$ cat src/rtl/cla_32bit_adder_if.sv
// Operand and result bundle for the 32-bit carry-lookahead adder.
// The master drives operands and carry-in; the slave returns the registered results.
interface cla_32bit_adder_if;
    logic [31:0] A;
    logic [31:0] B;
    logic        Cin;
    logic [31:0] S;
    logic        C_out;
    logic        G_prime;
    logic        P_prime;

    modport master (
        output A,
        output B,
        output Cin,
        input  S,
        input  C_out,
        input  G_prime,
        input  P_prime
    );

    modport slave (
        input  A,
        input  B,
        input  Cin,
        output S,
        output C_out,
        output G_prime,
        output P_prime
    );
endinterface

$ cat src/rtl/cla_32bit_adder.sv
// Registered 32-bit two-level carry-lookahead adder: 4-bit groups, two 16-bit sections,
// and a top-level lookahead. It also exposes the whole-word group generate/propagate terms.
module cla_32bit_adder (
    input logic              clk,
    input logic              clr,
    cla_32bit_adder_if.slave bus
);

    // Carries into positions 0..3 of a 4-wide lookahead block, from its own carry-in.
    function automatic logic [3:0] carries4(input logic [3:0] p, input logic [3:0] g,
                                            input logic ci);
        logic [3:0] c;
        c[0] = ci;
        c[1] = g[0] | (p[0] & ci);
        c[2] = g[1] | (p[1] & g[0]) | (p[1] & p[0] & ci);
        c[3] = g[2] | (p[2] & g[1]) | (p[2] & p[1] & g[0]) | (p[2] & p[1] & p[0] & ci);
        return c;
    endfunction

    function automatic logic group_gen(input logic [3:0] p, input logic [3:0] g);
        return g[3] | (p[3] & g[2]) | (p[3] & p[2] & g[1]) | (p[3] & p[2] & p[1] & g[0]);
    endfunction

    logic [31:0] p;
    logic [31:0] g;
    logic [31:0] c;
    logic [7:0]  pg;
    logic [7:0]  gg;
    logic [7:0]  gc;
    logic        p16_lo;
    logic        g16_lo;
    logic        p16_hi;
    logic        g16_hi;
    logic        c16;

    logic [31:0] s_d;
    logic [31:0] s_q;
    logic        c_out_d;
    logic        c_out_q;
    logic        g_prime_d;
    logic        g_prime_q;
    logic        p_prime_d;
    logic        p_prime_q;

    always_comb begin
        p = bus.A ^ bus.B;
        g = bus.A & bus.B;

        for (int k = 0; k < 8; k++) begin
            pg[k] = &p[4*k +: 4];
            gg[k] = group_gen(p[4*k +: 4], g[4*k +: 4]);
        end

        p16_lo = &pg[3:0];
        g16_lo = group_gen(pg[3:0], gg[3:0]);
        p16_hi = &pg[7:4];
        g16_hi = group_gen(pg[7:4], gg[7:4]);

        // Section carry comes from the top-level lookahead, never from the low section's groups.
        c16 = g16_lo | (p16_lo & bus.Cin);

        gc[3:0] = carries4(pg[3:0], gg[3:0], bus.Cin);
        gc[7:4] = carries4(pg[7:4], gg[7:4], c16);

        for (int k = 0; k < 8; k++) begin
            c[4*k +: 4] = carries4(p[4*k +: 4], g[4*k +: 4], gc[k]);
        end

        s_d       = p ^ c;
        p_prime_d = p16_hi & p16_lo;
        g_prime_d = g16_hi | (p16_hi & g16_lo);
        c_out_d   = g_prime_d | (p_prime_d & bus.Cin);
    end

    always_ff @(posedge clk) begin
        if (!clr) begin
            s_q       <= '0;
            c_out_q   <= 1'b0;
            g_prime_q <= 1'b0;
            p_prime_q <= 1'b0;
        end else begin
            s_q       <= s_d;
            c_out_q   <= c_out_d;
            g_prime_q <= g_prime_d;
            p_prime_q <= p_prime_d;
        end
    end

    assign bus.S       = s_q;
    assign bus.C_out   = c_out_q;
    assign bus.G_prime = g_prime_q;
    assign bus.P_prime = p_prime_q;

endmodule

$ cat src/flat_wrapper.sv
// flat-port wrapper written by rule: the top's interface ports become plain ports
module cla_32bit_adder_flat 
  (clk, clr, bus_A, bus_B, bus_Cin, bus_S, bus_C_out, bus_G_prime, bus_P_prime);
  cla_32bit_adder_if bus_i ();
  input logic clk;
  input logic clr;
  input wire logic [$bits(bus_i.A)-1:0] bus_A;
  input wire logic [$bits(bus_i.B)-1:0] bus_B;
  input wire logic [$bits(bus_i.Cin)-1:0] bus_Cin;
  output wire logic [$bits(bus_i.S)-1:0] bus_S;
  output wire logic [$bits(bus_i.C_out)-1:0] bus_C_out;
  output wire logic [$bits(bus_i.G_prime)-1:0] bus_G_prime;
  output wire logic [$bits(bus_i.P_prime)-1:0] bus_P_prime;
  assign bus_i.A = bus_A;
  assign bus_i.B = bus_B;
  assign bus_i.Cin = bus_Cin;
  assign bus_S = bus_i.S;
  assign bus_C_out = bus_i.C_out;
  assign bus_G_prime = bus_i.G_prime;
  assign bus_P_prime = bus_i.P_prime;
  cla_32bit_adder u_core (.clk(clk), .clr(clr), .bus(bus_i));
endmodule
$ cat config.mk
export PLATFORM = ihp-sg13g2
export DESIGN_NAME = cla_32bit_adder_flat
export DESIGN_NICKNAME = d
export VERILOG_FILES = /design/src/rtl/cla_32bit_adder_if.sv /design/src/rtl/cla_32bit_adder.sv /design/src/flat_wrapper.sv
export SDC_FILE = /design/constraint.sdc
export NUM_CORES = 1
export LEC_CHECK = 0
export BUFFER_PORTS_ARGS = -buffer_cell sg13g2_buf_2
export CAP_MARGIN = 40
export CORE_MARGIN = 35
export CORE_UTILIZATION = 49
export CTS_BUF_LIST = sg13g2_buf_4 sg13g2_buf_8
export DETAILED_ROUTE_END_ITERATION = 10
export GPL_TIMING_DRIVEN = 0
export PLACE_DENSITY = 0.8
export SETUP_SLACK_MARGIN = 0.15
export SKIP_CTS_REPAIR_TIMING = 1
export SYNTH_ARGS = -nofsm -noshare
export SYNTH_HDL_FRONTEND = slang
export SYNTH_SLANG_ARGS = --single-unit
$ cat constraint.sdc
create_clock -name clk -period 1.93 [get_ports clk]
set_clock_uncertainty 0.1 [all_clocks]
set_input_delay 0.193 -clock clk [delete_from_list [all_inputs] [get_ports clk]]
set_output_delay 0.193 -clock clk [all_outputs]
set_load 0.02 [all_outputs]
**Yosys cells after proc, flatten, opt, wreduce, memory -nomap -nowiden**

Index checks and enable logic that the tools add are counted.

- $add $sub $neg: 0
- Multiply operators: 0
- Div/mod/pow operators: 0
- Magnitude comparators: 0
- Equality and inequality tests: 0
- Shift operators: 0
- Muxes and demuxes: 0
- Bitwise gates (word level): 240
- Reduce and logical (&&, ||, !) cells: 10

Operators with widths:

| operator | number |
|---|---|
| AND 1 bit | 144 |
| OR 1 bit | 93 |
| bitwise XOR 32 bit | 2 |
| AND 32 bit | 1 |
| AND reduction 16 bit | 2 |
| AND reduction 4 bit | 8 |

- Flip-flop bits (word level): 35
- Bits in latches: 0
- RAM bits: 0
- Memory bits (read-only): 0
- Bits of input ports: 67
- Output and inout bits: 35
- Word-level logic and storage cells: 254
- Memories: 0

**Longest topological paths before layout**

Gate-level depths: netlist of run 1.

- Depth after elaboration: 15
- Mapped depth: 14
- Mapped depth without buffers: 11

**Worst setup path after synthesis of run 1**

No wires, ideal clock.

- Path type: input-to-reg
- From: input bus_B[2]
- To: register u_core.s_q[23], in the netlist u_core.bus.S[23]
- Setup time: 124 ps
- Data arrival time: 1690 ps
- Data required time: 1706 ps
- Slack: 16 ps
- Cell stages on the path: 13
- Buffers on the path: 2
- Cells stage by stage: xor2_1 nand4_1 nand4_1 nand4_1 and2_1 buf_4 o21ai_1 buf_4 a21o_2 a21oi_2 o21ai_1 a22oi_1 or4_1

- Word-level cells in the longest chain between the ends: 13
- Elaborated cells between the ends (all ways): 20
- Those cells by class: bitwise: 19; reduce/logical: 1

Ends and longest elaborated chain:

| what | RTL line | RTL |
|---|---|---|
| start, declared | flat_wrapper.sv:8 | `input wire logic [$bits(bus_i.B)-1:0] bus_B;` |
| AND 32 bit or bitwise XOR 32 bit (tied branches) | cla_32bit_adder.sv:47, cla_32bit_adder.sv:46 |  |
| AND 1 bit | cla_32bit_adder.sv:21 | `return g[3] \| (p[3] & g[2]) \| (p[3] & p[2] & g[1]) \| (p[3] & p[2] & p[1] & g[0]);` |
| OR 1 bit or AND 1 bit (tied branches) (2 in a row) | cla_32bit_adder.sv:21 |  |
| OR 1 bit | cla_32bit_adder.sv:21 |  |
| AND 1 bit | cla_32bit_adder.sv:21 |  |
| OR 1 bit | cla_32bit_adder.sv:21 |  |
| OR 1 bit (*) | cla_32bit_adder.sv:60 | `c16 = g16_lo \| (p16_lo & bus.Cin);` |
| AND 1 bit (*) | cla_32bit_adder.sv:14 | `c[1] = g[0] \| (p[0] & ci);` |
| OR 1 bit (*) | cla_32bit_adder.sv:14 |  |
| AND 1 bit (*) | cla_32bit_adder.sv:16 | `c[3] = g[2] \| (p[2] & g[1]) \| (p[2] & p[1] & g[0]) \| (p[2] & p[1] & p[0] & ci);` |
| OR 1 bit (*) | cla_32bit_adder.sv:16 |  |
| bitwise XOR 32 bit (*) | cla_32bit_adder.sv:69 | `s_d = p ^ c;` |
| end signal, assigned | cla_32bit_adder.sv:77 | `s_q <= '0;` |
| end signal, assigned | cla_32bit_adder.sv:82 | `s_q <= s_d;` |
| end, declared | cla_32bit_adder.sv:37 | `logic [31:0] s_q;` |

Every way passes the cells marked *; elsewhere a longest branch is shown, timed or not.
A chain may end at the register's enable or synchronous reset.

**Worst setup path in the final report of run 1**

- From: input bus_A[0]
- To: register u_core.s_q[23], in the netlist u_core.bus.S[23]

- Word-level cells in the longest chain between the ends: 11
- Elaborated cells between the ends (all ways): 14
- Those cells by class: bitwise: 13; reduce/logical: 1

Ends and longest elaborated chain:

| what | RTL line | RTL |
|---|---|---|
| start, declared | flat_wrapper.sv:7 | `input wire logic [$bits(bus_i.A)-1:0] bus_A;` |
| AND 32 bit | cla_32bit_adder.sv:47 | `g = bus.A & bus.B;` |
| AND 1 bit | cla_32bit_adder.sv:21 |  |
| OR 1 bit | cla_32bit_adder.sv:21 |  |
| AND 1 bit | cla_32bit_adder.sv:21 |  |
| OR 1 bit | cla_32bit_adder.sv:21 |  |
| OR 1 bit (*) | cla_32bit_adder.sv:60 |  |
| AND 1 bit (*) | cla_32bit_adder.sv:14 |  |
| OR 1 bit (*) | cla_32bit_adder.sv:14 |  |
| AND 1 bit (*) | cla_32bit_adder.sv:16 |  |
| OR 1 bit (*) | cla_32bit_adder.sv:16 |  |
| bitwise XOR 32 bit (*) | cla_32bit_adder.sv:69 |  |

Marked as above.

==> metrics.log, run 1 <==
[metrics] antenna violations before repair: 0
[metrics] number of instances in the synthesized netlist: 379
[metrics] final number of max-transition violations: 0
[metrics] starting density of the core: 0.511
[metrics] time the final worst path needs with I/O delays and setup: 1950 ps
[metrics] endpoint required time on the critical path: 1940 ps
[metrics] fraction of Metal4 tracks used by global routing: 0
[metrics] syn_area_per_cell: 13.5 µm²
[metrics] first-pass detailed-route iteration total: 4
[metrics] layout overhead on the synthesized area: 32.5%
[metrics] Final Hold Fails: 0
[metrics] Critical Path End: u_core.bus.S[23]
[metrics] GR Metal2 Demand/Resource: 0.150
[metrics] area share of the leading cell type in the synthesized netlist: 0.334
[metrics] Fill cells: 527
[metrics] data arrival time of the worst path: 1970 ps
[metrics] class of the worst hold path: in -> reg
[metrics] synthesized flop and latch total: 35
[metrics] WL per Instance: 24.3 µm
[metrics] routed via count divided by cell count: 5.43
[metrics] post-route clock period utilization: 1.01
[metrics] deepest clock path buffer count: 2
[metrics] maximum number of pins on one net before global-route repair: 9
[metrics] synth unique cells: 32
[metrics] H-Tree Level Count: 3
[metrics] global-route wire length before repair: 18800 µm
[metrics] count of input and output buffers: 92
[metrics] total global routing track utilization: 0.0578
[metrics] leakage power figure: 240 nW
[metrics] fraction of power spent switching nets: 0.249
[metrics] share of layout cells above drive strength 1: 0.231
[metrics] combinational share of power: 0.283
[metrics] relative contribution of the clock network to total power: 0.175
[metrics] total via count after detailed routing: 2985
[metrics] standard-cell rows: 26
[metrics] most instantiated flip-flop cell in the synthesis netlist: dfrbpq_1
[metrics] count of synthesis-stage warnings from yosys: 1
[metrics] routing layer with the top usage in global route: Metal2
[metrics] non-filler cells in the finished layout: 550
[metrics] DIE WIDTH: 172 µm
[metrics] count of clock tree sinks: 35
[metrics] overall routed net length: 13400 µm
[metrics] Seq pwr share: 0.543
[metrics] launch point of the worst path: bus_A[0]
[metrics] vias in the first global route: 2823
[metrics] relative slew slack: 0.889
[metrics] unrepaired setup endpoints after global routing: true
[metrics] area of the placeable core: 0.0100 mm²
[metrics] Remaining Overflow, GRT: 0
[metrics] final-stage net count: 614
[metrics] Setup crit end kind: flip-flop
[metrics] Setup WS post-layout: -23.1 ps
[metrics] half-perimeter wire length after placement: 11200 µm
[metrics] Antenna Nets Post-Route: 0
[metrics] post-synthesis cell type with the largest combined area: dfrbpq_1
[metrics] total power per unit cell area: 299 mW/mm²
[metrics] dominant cells by area after synthesis: dfrbpq_1, xnor2_1, xor2_1
[metrics] sequential-to-total area share from yosys stat: 0.334
[metrics] CTS clock-pin slew for the worst setup and hold paths: 40 ps
[metrics] most frequent cells after synthesis: nor2_1, dfrbpq_1, a21oi_1
[metrics] max-fanout violation count: 0
[metrics] final-layout worst hold slack: 97.4 ps
[metrics] total placed cells including tap cells: 509
[metrics] transition time at the pin with the least slew margin: 277 ps
[metrics] crit path max fanout: 4
[metrics] worst slack at placement: -342 ps
[metrics] max frequency: 0.512 GHz
[metrics] Syn Std Cell Area: 0.00513 mm²
[metrics] CTS tree: built
[metrics] number of well-tap cells placed: 0
[metrics] most instantiated library cell after synthesis: nor2_1
[metrics] count of routing violations after the opening detailed-route iteration: 140
[metrics] internal power: 1.53 mW
[metrics] Metal3 Track Usage GR: 0.0882
[metrics] CTS root buffer: buf_4
[metrics] Switching Power: 0.508 mW
[metrics] clock buffers created by TritonCTS: 9
[metrics] fin util: 0.677
[metrics] maximum capacitance violations: 0
[metrics] remaining design rule violation count: 0
[metrics] result of the run: finished with violations
[metrics] number of inserted diodes: 0
[metrics] startpoint-to-endpoint class of the critical path: in -> reg
[metrics] violations in the final reports: setup timing
[metrics] number of top-level pins: 102
[metrics] final RePlAce weighted congestion: 0.554
[metrics] overall die height: 172 µm
[metrics] category of the worst setup path launch point: primary input
[metrics] Die Outline Area: 0.0297 mm²
[metrics] final count of negative-setup-slack endpoints: 2
[metrics] Worst VDD drop: 6.08 mV
power groups by stage:
stage               combinational, mW  clock [mW]  sequential, mW
floorplan                       0.276           0            1.17
global placement                0.515           0            1.11
detailed placement              0.531           0            1.12
CTS                             0.533       0.370            1.11
global route                    0.633       0.400            1.11
finish                          0.576       0.356            1.11
metrics by stage:
step           power (mW)  area, µm²  setup TNS, ps
2_1_floorplan        1.45       5390              0
3_3_place_gp         1.63       6230          -1920
3_5_place_dp         1.65       6260          -2440
4_1_cts              2.01       6410           -207
5_1_grt              2.14       6800           -376
6_report             2.04       6800          -43.4
cells by family (layout without fill, tap and decap cells):
kind of cell    after synthesis  after routing  share of synthesized area
buf+inv                      41            178                     0.0583
compound gates               82             82                      0.164
flops                        35             35                      0.334
other cells                   1             35                    0.00141
simple gates                161            161                      0.275
xor+xnor                     59             59                      0.167
registers in the layout (all words and copies together) (netlist names):
name and count:
u_core.bus.G_prime 1, u_core.bus.P_prime 1, u_core.bus.S 32, u_core.bus.C_out 1
routing by layer:
| layer | wire length (µm) | part of all wire | vias up |
|---|---|---|---|
| Metal1 | - | - | 1614 |
| Metal4 | 543 | 0.041 | 0 |
| Metal5 | 0 | 0 | - |
| Metal3 | 5530 | 0.41 | 91 |
| Metal2 | 7310 | 0.55 | 1280 |
area by class of cell:
class                   instances  area, µm²  share of cell area
repair buffers                123       1150               0.169
clock inverters                 5       27.2             0.00400
inverters                      25        136              0.0200
flip-flops and latches         35       1710               0.252
clock buffers                   9        131              0.0192
multi-input cells             302       3200               0.471
tie cells                      35        254              0.0373
plain buffers                  16        187              0.0275
critical path, cell delays in order:
cell and delay, ps:
buf_2 70, xor2_1 160, nand4_1 140, buf_2 110, nand4_1 60, nand4_1 180
and2_1 140, buf_8 80, o21ai_1 100, buf_4 120, a21o_2 110, a21oi_2 60
o21ai_1 110, a22oi_1 120, or4_1 210
worst min path at each step:
stage | from | endpoint | slack (ps) | cells after the start
after detailed placement | bus_Cin | u_core.bus.C_out | 330 | 2
after global routing | bus_Cin | u_core.bus.C_out | 70 | 2
after CTS | bus_Cin | u_core.bus.C_out | 80 | 2
final | bus_Cin | u_core.bus.C_out | 100 | 2
after floorplan | bus_Cin | u_core.bus.C_out | 220 | 1
after global placement | bus_Cin | u_core.bus.C_out | 320 | 2
cell usage in the layout (no fill, tap or decap), drive strengths merged:
cell	netlist	routed
or2	11	11
xnor2	31	31
nand3	13	13
nor4	8	8
nand4	10	10
dfrbpq	35	35
nor3	9	9
nand2b	6	6
or4	3	3
inv	25	30
nor2b	4	4
nor2	53	53
nand2	21	21
o21ai	23	23
or3	2	2
and3	6	6
a21oi	35	35
a21o	13	13
nand3b	1	1
a221oi	7	7
buf	16	148
and2	14	14
xor2	28	28
tiehi	1	35
a22oi	4	4
No activity file was read; power rests on OpenSTA's default activity.
==> run 2, diff against run 1 <==
--- a/config.mk
+++ b/config.mk
@@ -12,7 +12,7 @@
 export CTS_BUF_LIST = sg13g2_buf_4 sg13g2_buf_8
 export DETAILED_ROUTE_END_ITERATION = 10
 export GPL_TIMING_DRIVEN = 0
-export PLACE_DENSITY = 0.8
+export PLACE_DENSITY = 0.91
 export SETUP_SLACK_MARGIN = 0.15
 export SKIP_CTS_REPAIR_TIMING = 1
 export SYNTH_ARGS = -nofsm -noshare
==> metrics.log, run 2 (synthesis gave the netlist of run 1 again) <==
[metrics] starting density of the core: 0.511
[metrics] routed via count divided by cell count: 5.57
[metrics] H-Tree Level Count: 3
[metrics] highest-count cells in the layout ignoring fill and taps: buf_2, buf_1, nor2_1
[metrics] maximum number of pins on one net before global-route repair: 9
[metrics] count of clock tree sinks: 35
[metrics] violations in the final reports: setup timing
[metrics] CTS clock-pin slew for the worst setup and hold paths: 40 ps
[metrics] class of the worst hold path: in -> reg
[metrics] worst slack at placement: -339 ps
[metrics] deepest clock path buffer count: 2
[metrics] transition time at the pin with the least slew margin: 292 ps
[metrics] total via count after detailed routing: 3174
[metrics] count of routing violations after the opening detailed-route iteration: 171
[metrics] half-perimeter wire length after placement: 11000 µm
[metrics] maximum capacitance violations: 0
[metrics] total global routing track utilization: 0.0560
[metrics] leading cell type in the layout, fill and taps excluded: buf_2
[metrics] final-layout worst hold slack: 108 ps
[metrics] CTS tree: built
[metrics] global-route wire length before repair: 18300 µm
[metrics] Setup crit end kind: flip-flop
[metrics] Final Hold Fails: 0
[metrics] result of the run: finished with violations
[metrics] max-fanout violation count: 0
[metrics] share of layout cells above drive strength 1: 0.221
[metrics] Setup WS post-layout: -41.2 ps
[metrics] max FFs per register: 32
[metrics] relative slew slack: 0.884
[metrics] DIE WIDTH: 172 µm
[metrics] post-route clock period utilization: 1.02
[metrics] Antenna Nets Post-Route: 0
[metrics] endpoint required time on the critical path: 1940 ps
[metrics] number of inserted diodes: 0
[metrics] Remaining Overflow, GRT: 0
[metrics] area of the placeable core: 0.0100 mm²
[metrics] number of top-level pins: 102
[metrics] final number of max-transition violations: 0
[metrics] startpoint-to-endpoint class of the critical path: in -> reg
[metrics] total power per unit cell area: 294 mW/mm²
[metrics] first-pass detailed-route iteration total: 4
[metrics] final count of negative-setup-slack endpoints: 2
[metrics] time the final worst path needs with I/O delays and setup: 1970 ps
[metrics] standard-cell rows: 26
[metrics] clock buffers created by TritonCTS: 9
[metrics] WL per Instance: 24.9 µm
[metrics] final-stage net count: 634
[metrics] layout overhead on the synthesized area: 37.0%
[metrics] vias in the first global route: 2750
[metrics] final RePlAce weighted congestion: 0.561
[metrics] Worst VDD drop: 2.99 mV
[metrics] max frequency: 0.507 GHz
[metrics] overall die height: 172 µm
[metrics] category of the worst setup path launch point: primary input
[metrics] CTS root buffer: buf_4
[metrics] count of input and output buffers: 92
[metrics] overall routed net length: 14200 µm
[metrics] unrepaired setup endpoints after global routing: true
[metrics] leakage power figure: 235 nW
[metrics] number of well-tap cells placed: 0
[metrics] antenna violations before repair: 0
[metrics] crit path max fanout: 5
[metrics] remaining design rule violation count: 0
[metrics] data arrival time of the worst path: 1980 ps
[metrics] Die Outline Area: 0.0297 mm²
run 2: changes by cell type in the layout (fill, tap and decap cells not counted), moves of 2 or more:
| cell | delta |
|---|---|
| buf_1 | +19 |
| buf_16 | +2 |
| buf_2 | -2 |
| nor2_1 | +2 |
| nor2_2 | -2 |
run 2: power breakdown:
| group | total (mW) | switching [mW] | internal (mW) |
|---|---|---|---|
| Combinational | 0.608 | 0.332 | 0.276 |
| Sequential | 1.11 | 0.0134 | 1.09 |
| Clock | 0.353 | 0.174 | 0.178 |
| Total | 2.07 | 0.520 | 1.55 |
run 2: final cells by class:
| cell class | instances | area (µm²) |
|---|---|---|
| tie | 35 | 254 |
| sequential | 35 | 1710 |
| inverter | 25 | 136 |
| buffer | 16 | 189 |
| fill | 494 | 3020 |
| timing repair buffer | 143 | 1380 |
| multi-input combinational | 302 | 3200 |
| clock buffer | 9 | 131 |
| clock inverter | 5 | 27.2 |
run 2: metal layers:
metal | vias to the layer above | track usage | wire length [µm]
Metal1 | 1652 | - | -
Metal2 | 1405 | 0.143 | 7760
Metal3 | 117 | 0.0872 | 5720
Metal4 | 0 | 0 | 738
Metal5 | - | 0 | 0
run 2: through the flow:
step	cell area, µm²	cells	TNS, ps	util	power, mW
2_1_floorplan	5390	413	0	-	1.45
3_3_place_gp	6230	505	-2210	0.620	1.63
3_5_place_dp	6260	509	-2510	0.623	1.65
4_1_cts	6410	523	-290	0.638	2.01
5_1_grt	7030	570	-587	0.700	2.17
6_report	7030	570	-57.5	0.700	2.07
run 2: path summary, 6_finish.rpt:
kind	startpoint	endpoint	slack, ps	depth (start not counted)
worst min-delay path	bus_Cin	u_core.bus.C_out	110	2
worst max-delay path	bus_B[0]	u_core.bus.S[23]	-40	14
run 2: worst max-delay path, stage by stage:
cell and delay [ps]:
buf_8 60, xor2_1 130, nand4_1 230, nand4_1 100, nand4_1 170, and2_1 130
buf_8 80, o21ai_1 110, buf_4 130, a21o_2 120, a21oi_2 80, o21ai_1 120
a22oi_1 120, or4_1 210
==> run 3, diff against run 2 <==
--- a/config.mk
+++ b/config.mk
@@ -8,11 +8,11 @@
 export BUFFER_PORTS_ARGS = -buffer_cell sg13g2_buf_2
 export CAP_MARGIN = 40
 export CORE_MARGIN = 35
-export CORE_UTILIZATION = 49
+export CORE_UTILIZATION = 54
 export CTS_BUF_LIST = sg13g2_buf_4 sg13g2_buf_8
 export DETAILED_ROUTE_END_ITERATION = 10
 export GPL_TIMING_DRIVEN = 0
-export PLACE_DENSITY = 0.91
+export PLACE_DENSITY = 0.94
 export SETUP_SLACK_MARGIN = 0.15
 export SKIP_CTS_REPAIR_TIMING = 1
 export SYNTH_ARGS = -nofsm -noshare
==> constraint.sdc (replaced) <==
create_clock -name clk -period 2.22 [get_ports clk]
set_clock_uncertainty 0.1 [all_clocks]
set_input_delay 0.222 -clock clk [delete_from_list [all_inputs] [get_ports clk]]
set_output_delay 0.222 -clock clk [all_outputs]
set_load 0.02 [all_outputs]
==> metrics.log, run 3 (synthesis gave the netlist of run 1 again) <==
[metrics] CTS root buffer: buf_4
[metrics] highest-count cells in the layout ignoring fill and taps: buf_2, nor2_1, dfrbpq_1, tiehi, a21oi_1
[metrics] leakage power figure: 205 nW
[metrics] total power per unit cell area: 271 mW/mm²
[metrics] total via count after detailed routing: 2914
[metrics] Crit path top cell by count: nand4_1
[metrics] CTS tree: built
[metrics] count of input and output buffers: 92
[metrics] setup TNS after final layout: 0 ps
[metrics] Setup WS post-layout: 186 ps
[metrics] number of inserted diodes: 0
[metrics] maximum capacitance violations: 0
[metrics] overall die height: 168 µm
[metrics] final count of negative-setup-slack endpoints: 0
[metrics] final-stage net count: 590
[metrics] WL per Instance: 24.9 µm
[metrics] clock buffers created by TritonCTS: 9
[metrics] starting density of the core: 0.558
[metrics] critical-path cell list: buf_2 > xor2_1 > nand4_1 > nand4_1 > nand4_1 > and2_1 > buf_4 > o21ai_1 > buf_4 > a21o_2 > a21oi_2 > o21ai_1 > a22oi_1 > or4_1
[metrics] global-route wire length before repair: 19400 µm
[metrics] first-pass detailed-route iteration total: 4
[metrics] max frequency: 0.492 GHz
[metrics] Worst VDD drop: 4.19 mV
[metrics] post-route clock period utilization: 0.916
[metrics] standard-cell rows: 25
[metrics] standard cell area after detailed placement: 0.00625 mm²
[metrics] category of the worst setup path launch point: primary input
[metrics] class of the worst hold path: in -> reg
[metrics] DIE WIDTH: 168 µm
[metrics] layout overhead on the synthesized area: 25.5%
[metrics] endpoint required time on the critical path: 2230 ps
[metrics] count of routing violations after the opening detailed-route iteration: 206
[metrics] fin util: 0.700
[metrics] transition time at the pin with the least slew margin: 362 ps
[metrics] count of clock tree sinks: 35
[metrics] Post-Layout Inst Area: 0.00645 mm²
[metrics] leading cell type in the layout, fill and taps excluded: buf_2
[metrics] max FFs per register: 32
[metrics] slowest stage cell on the critical path: nand4_1
[metrics] remaining design rule violation count: 0
[metrics] share of layout cells above drive strength 1: 0.215
[metrics] maximum number of pins on one net before global-route repair: 9
[metrics] worst slack at placement: -77.3 ps
[metrics] CTS clock-pin slew for the worst setup and hold paths: 40 ps
[metrics] crit path max fanout: 6
[metrics] time the final worst path needs with I/O delays and setup: 2030 ps
[metrics] Final Hold Fails: 0
[metrics] result of the run: finished clean
[metrics] vias in the first global route: 2871
[metrics] overall routed net length: 13100 µm
[metrics] delay of the slowest critical-path stage: 210 ps
[metrics] final number of max-transition violations: 0
[metrics] final RePlAce weighted congestion: 0.543
[metrics] unrepaired setup endpoints after global routing: true
[metrics] routed via count divided by cell count: 5.54
[metrics] max-fanout violation count: 0
[metrics] startpoint-to-endpoint class of the critical path: in -> reg
[metrics] total global routing track utilization: 0.0619
[metrics] Setup crit end kind: flip-flop
[metrics] Die Outline Area: 0.0281 mm²
[metrics] deepest clock path buffer count: 2
[metrics] Remaining Overflow, GRT: 0
[metrics] half-perimeter wire length after placement: 11100 µm
[metrics] number of well-tap cells placed: 0
[metrics] data arrival time of the worst path: 2050 ps
[metrics] number of top-level pins: 102
[metrics] area of the placeable core: 0.00921 mm²
[metrics] Antenna Nets Post-Route: 0
[metrics] H-Tree Level Count: 3
[metrics] antenna violations before repair: 0
[metrics] relative slew slack: 0.855
[run 3: cell type report]
class                      instances  area [µm²]
multi-input combinational        302        3140
fill                             472        2760
sequential                        35        1710
timing repair buffer              99         885
tie                               35         254
buffer                            16         163
inverter                          25         136
clock buffer                       9         131
clock inverter                     5        27.2
[run 3: path summary, 6_finish.rpt]
kind  startpoint               end  depth (start not counted)
max     bus_A[2]  u_core.bus.S[23]                         14
min      bus_Cin  u_core.bus.C_out                          2
[run 3: critical path, delay by kind of cell]
family | cells | cell delay (ps)
AOI/OAI and AO/OA | 5 | 560
buffers and inverters | 3 | 300
and+or+nand+nor | 5 | 790
xor gates and xnor gates | 1 | 170
[run 3: layer usage]
metal   share of wire  wire length [µm]  vias up  track usage
Metal4          0.037               485        0            0
Metal2           0.57              7510     1255        0.171
Metal3           0.39              5100       97       0.0859
Metal5              0                 0        -            0
Metal1              -                 -     1562            -
[run 3: stage by stage]
stage          total power [mW]  hold WS [ps]  instances
6_report                   1.75           118        526
5_1_grt                    1.83           105        526
4_1_cts                    1.75           108        523
3_5_place_dp               1.43           357        509
3_3_place_gp               1.41           351        505
2_1_floorplan              1.26           246        413
[run 3: report_power, final]
group	internal (mW)	total (mW)	switching (mW)
combinational	0.199	0.469	0.270
clock	0.155	0.317	0.162
sequential	0.950	0.961	0.0114
total	1.30	1.75	0.443
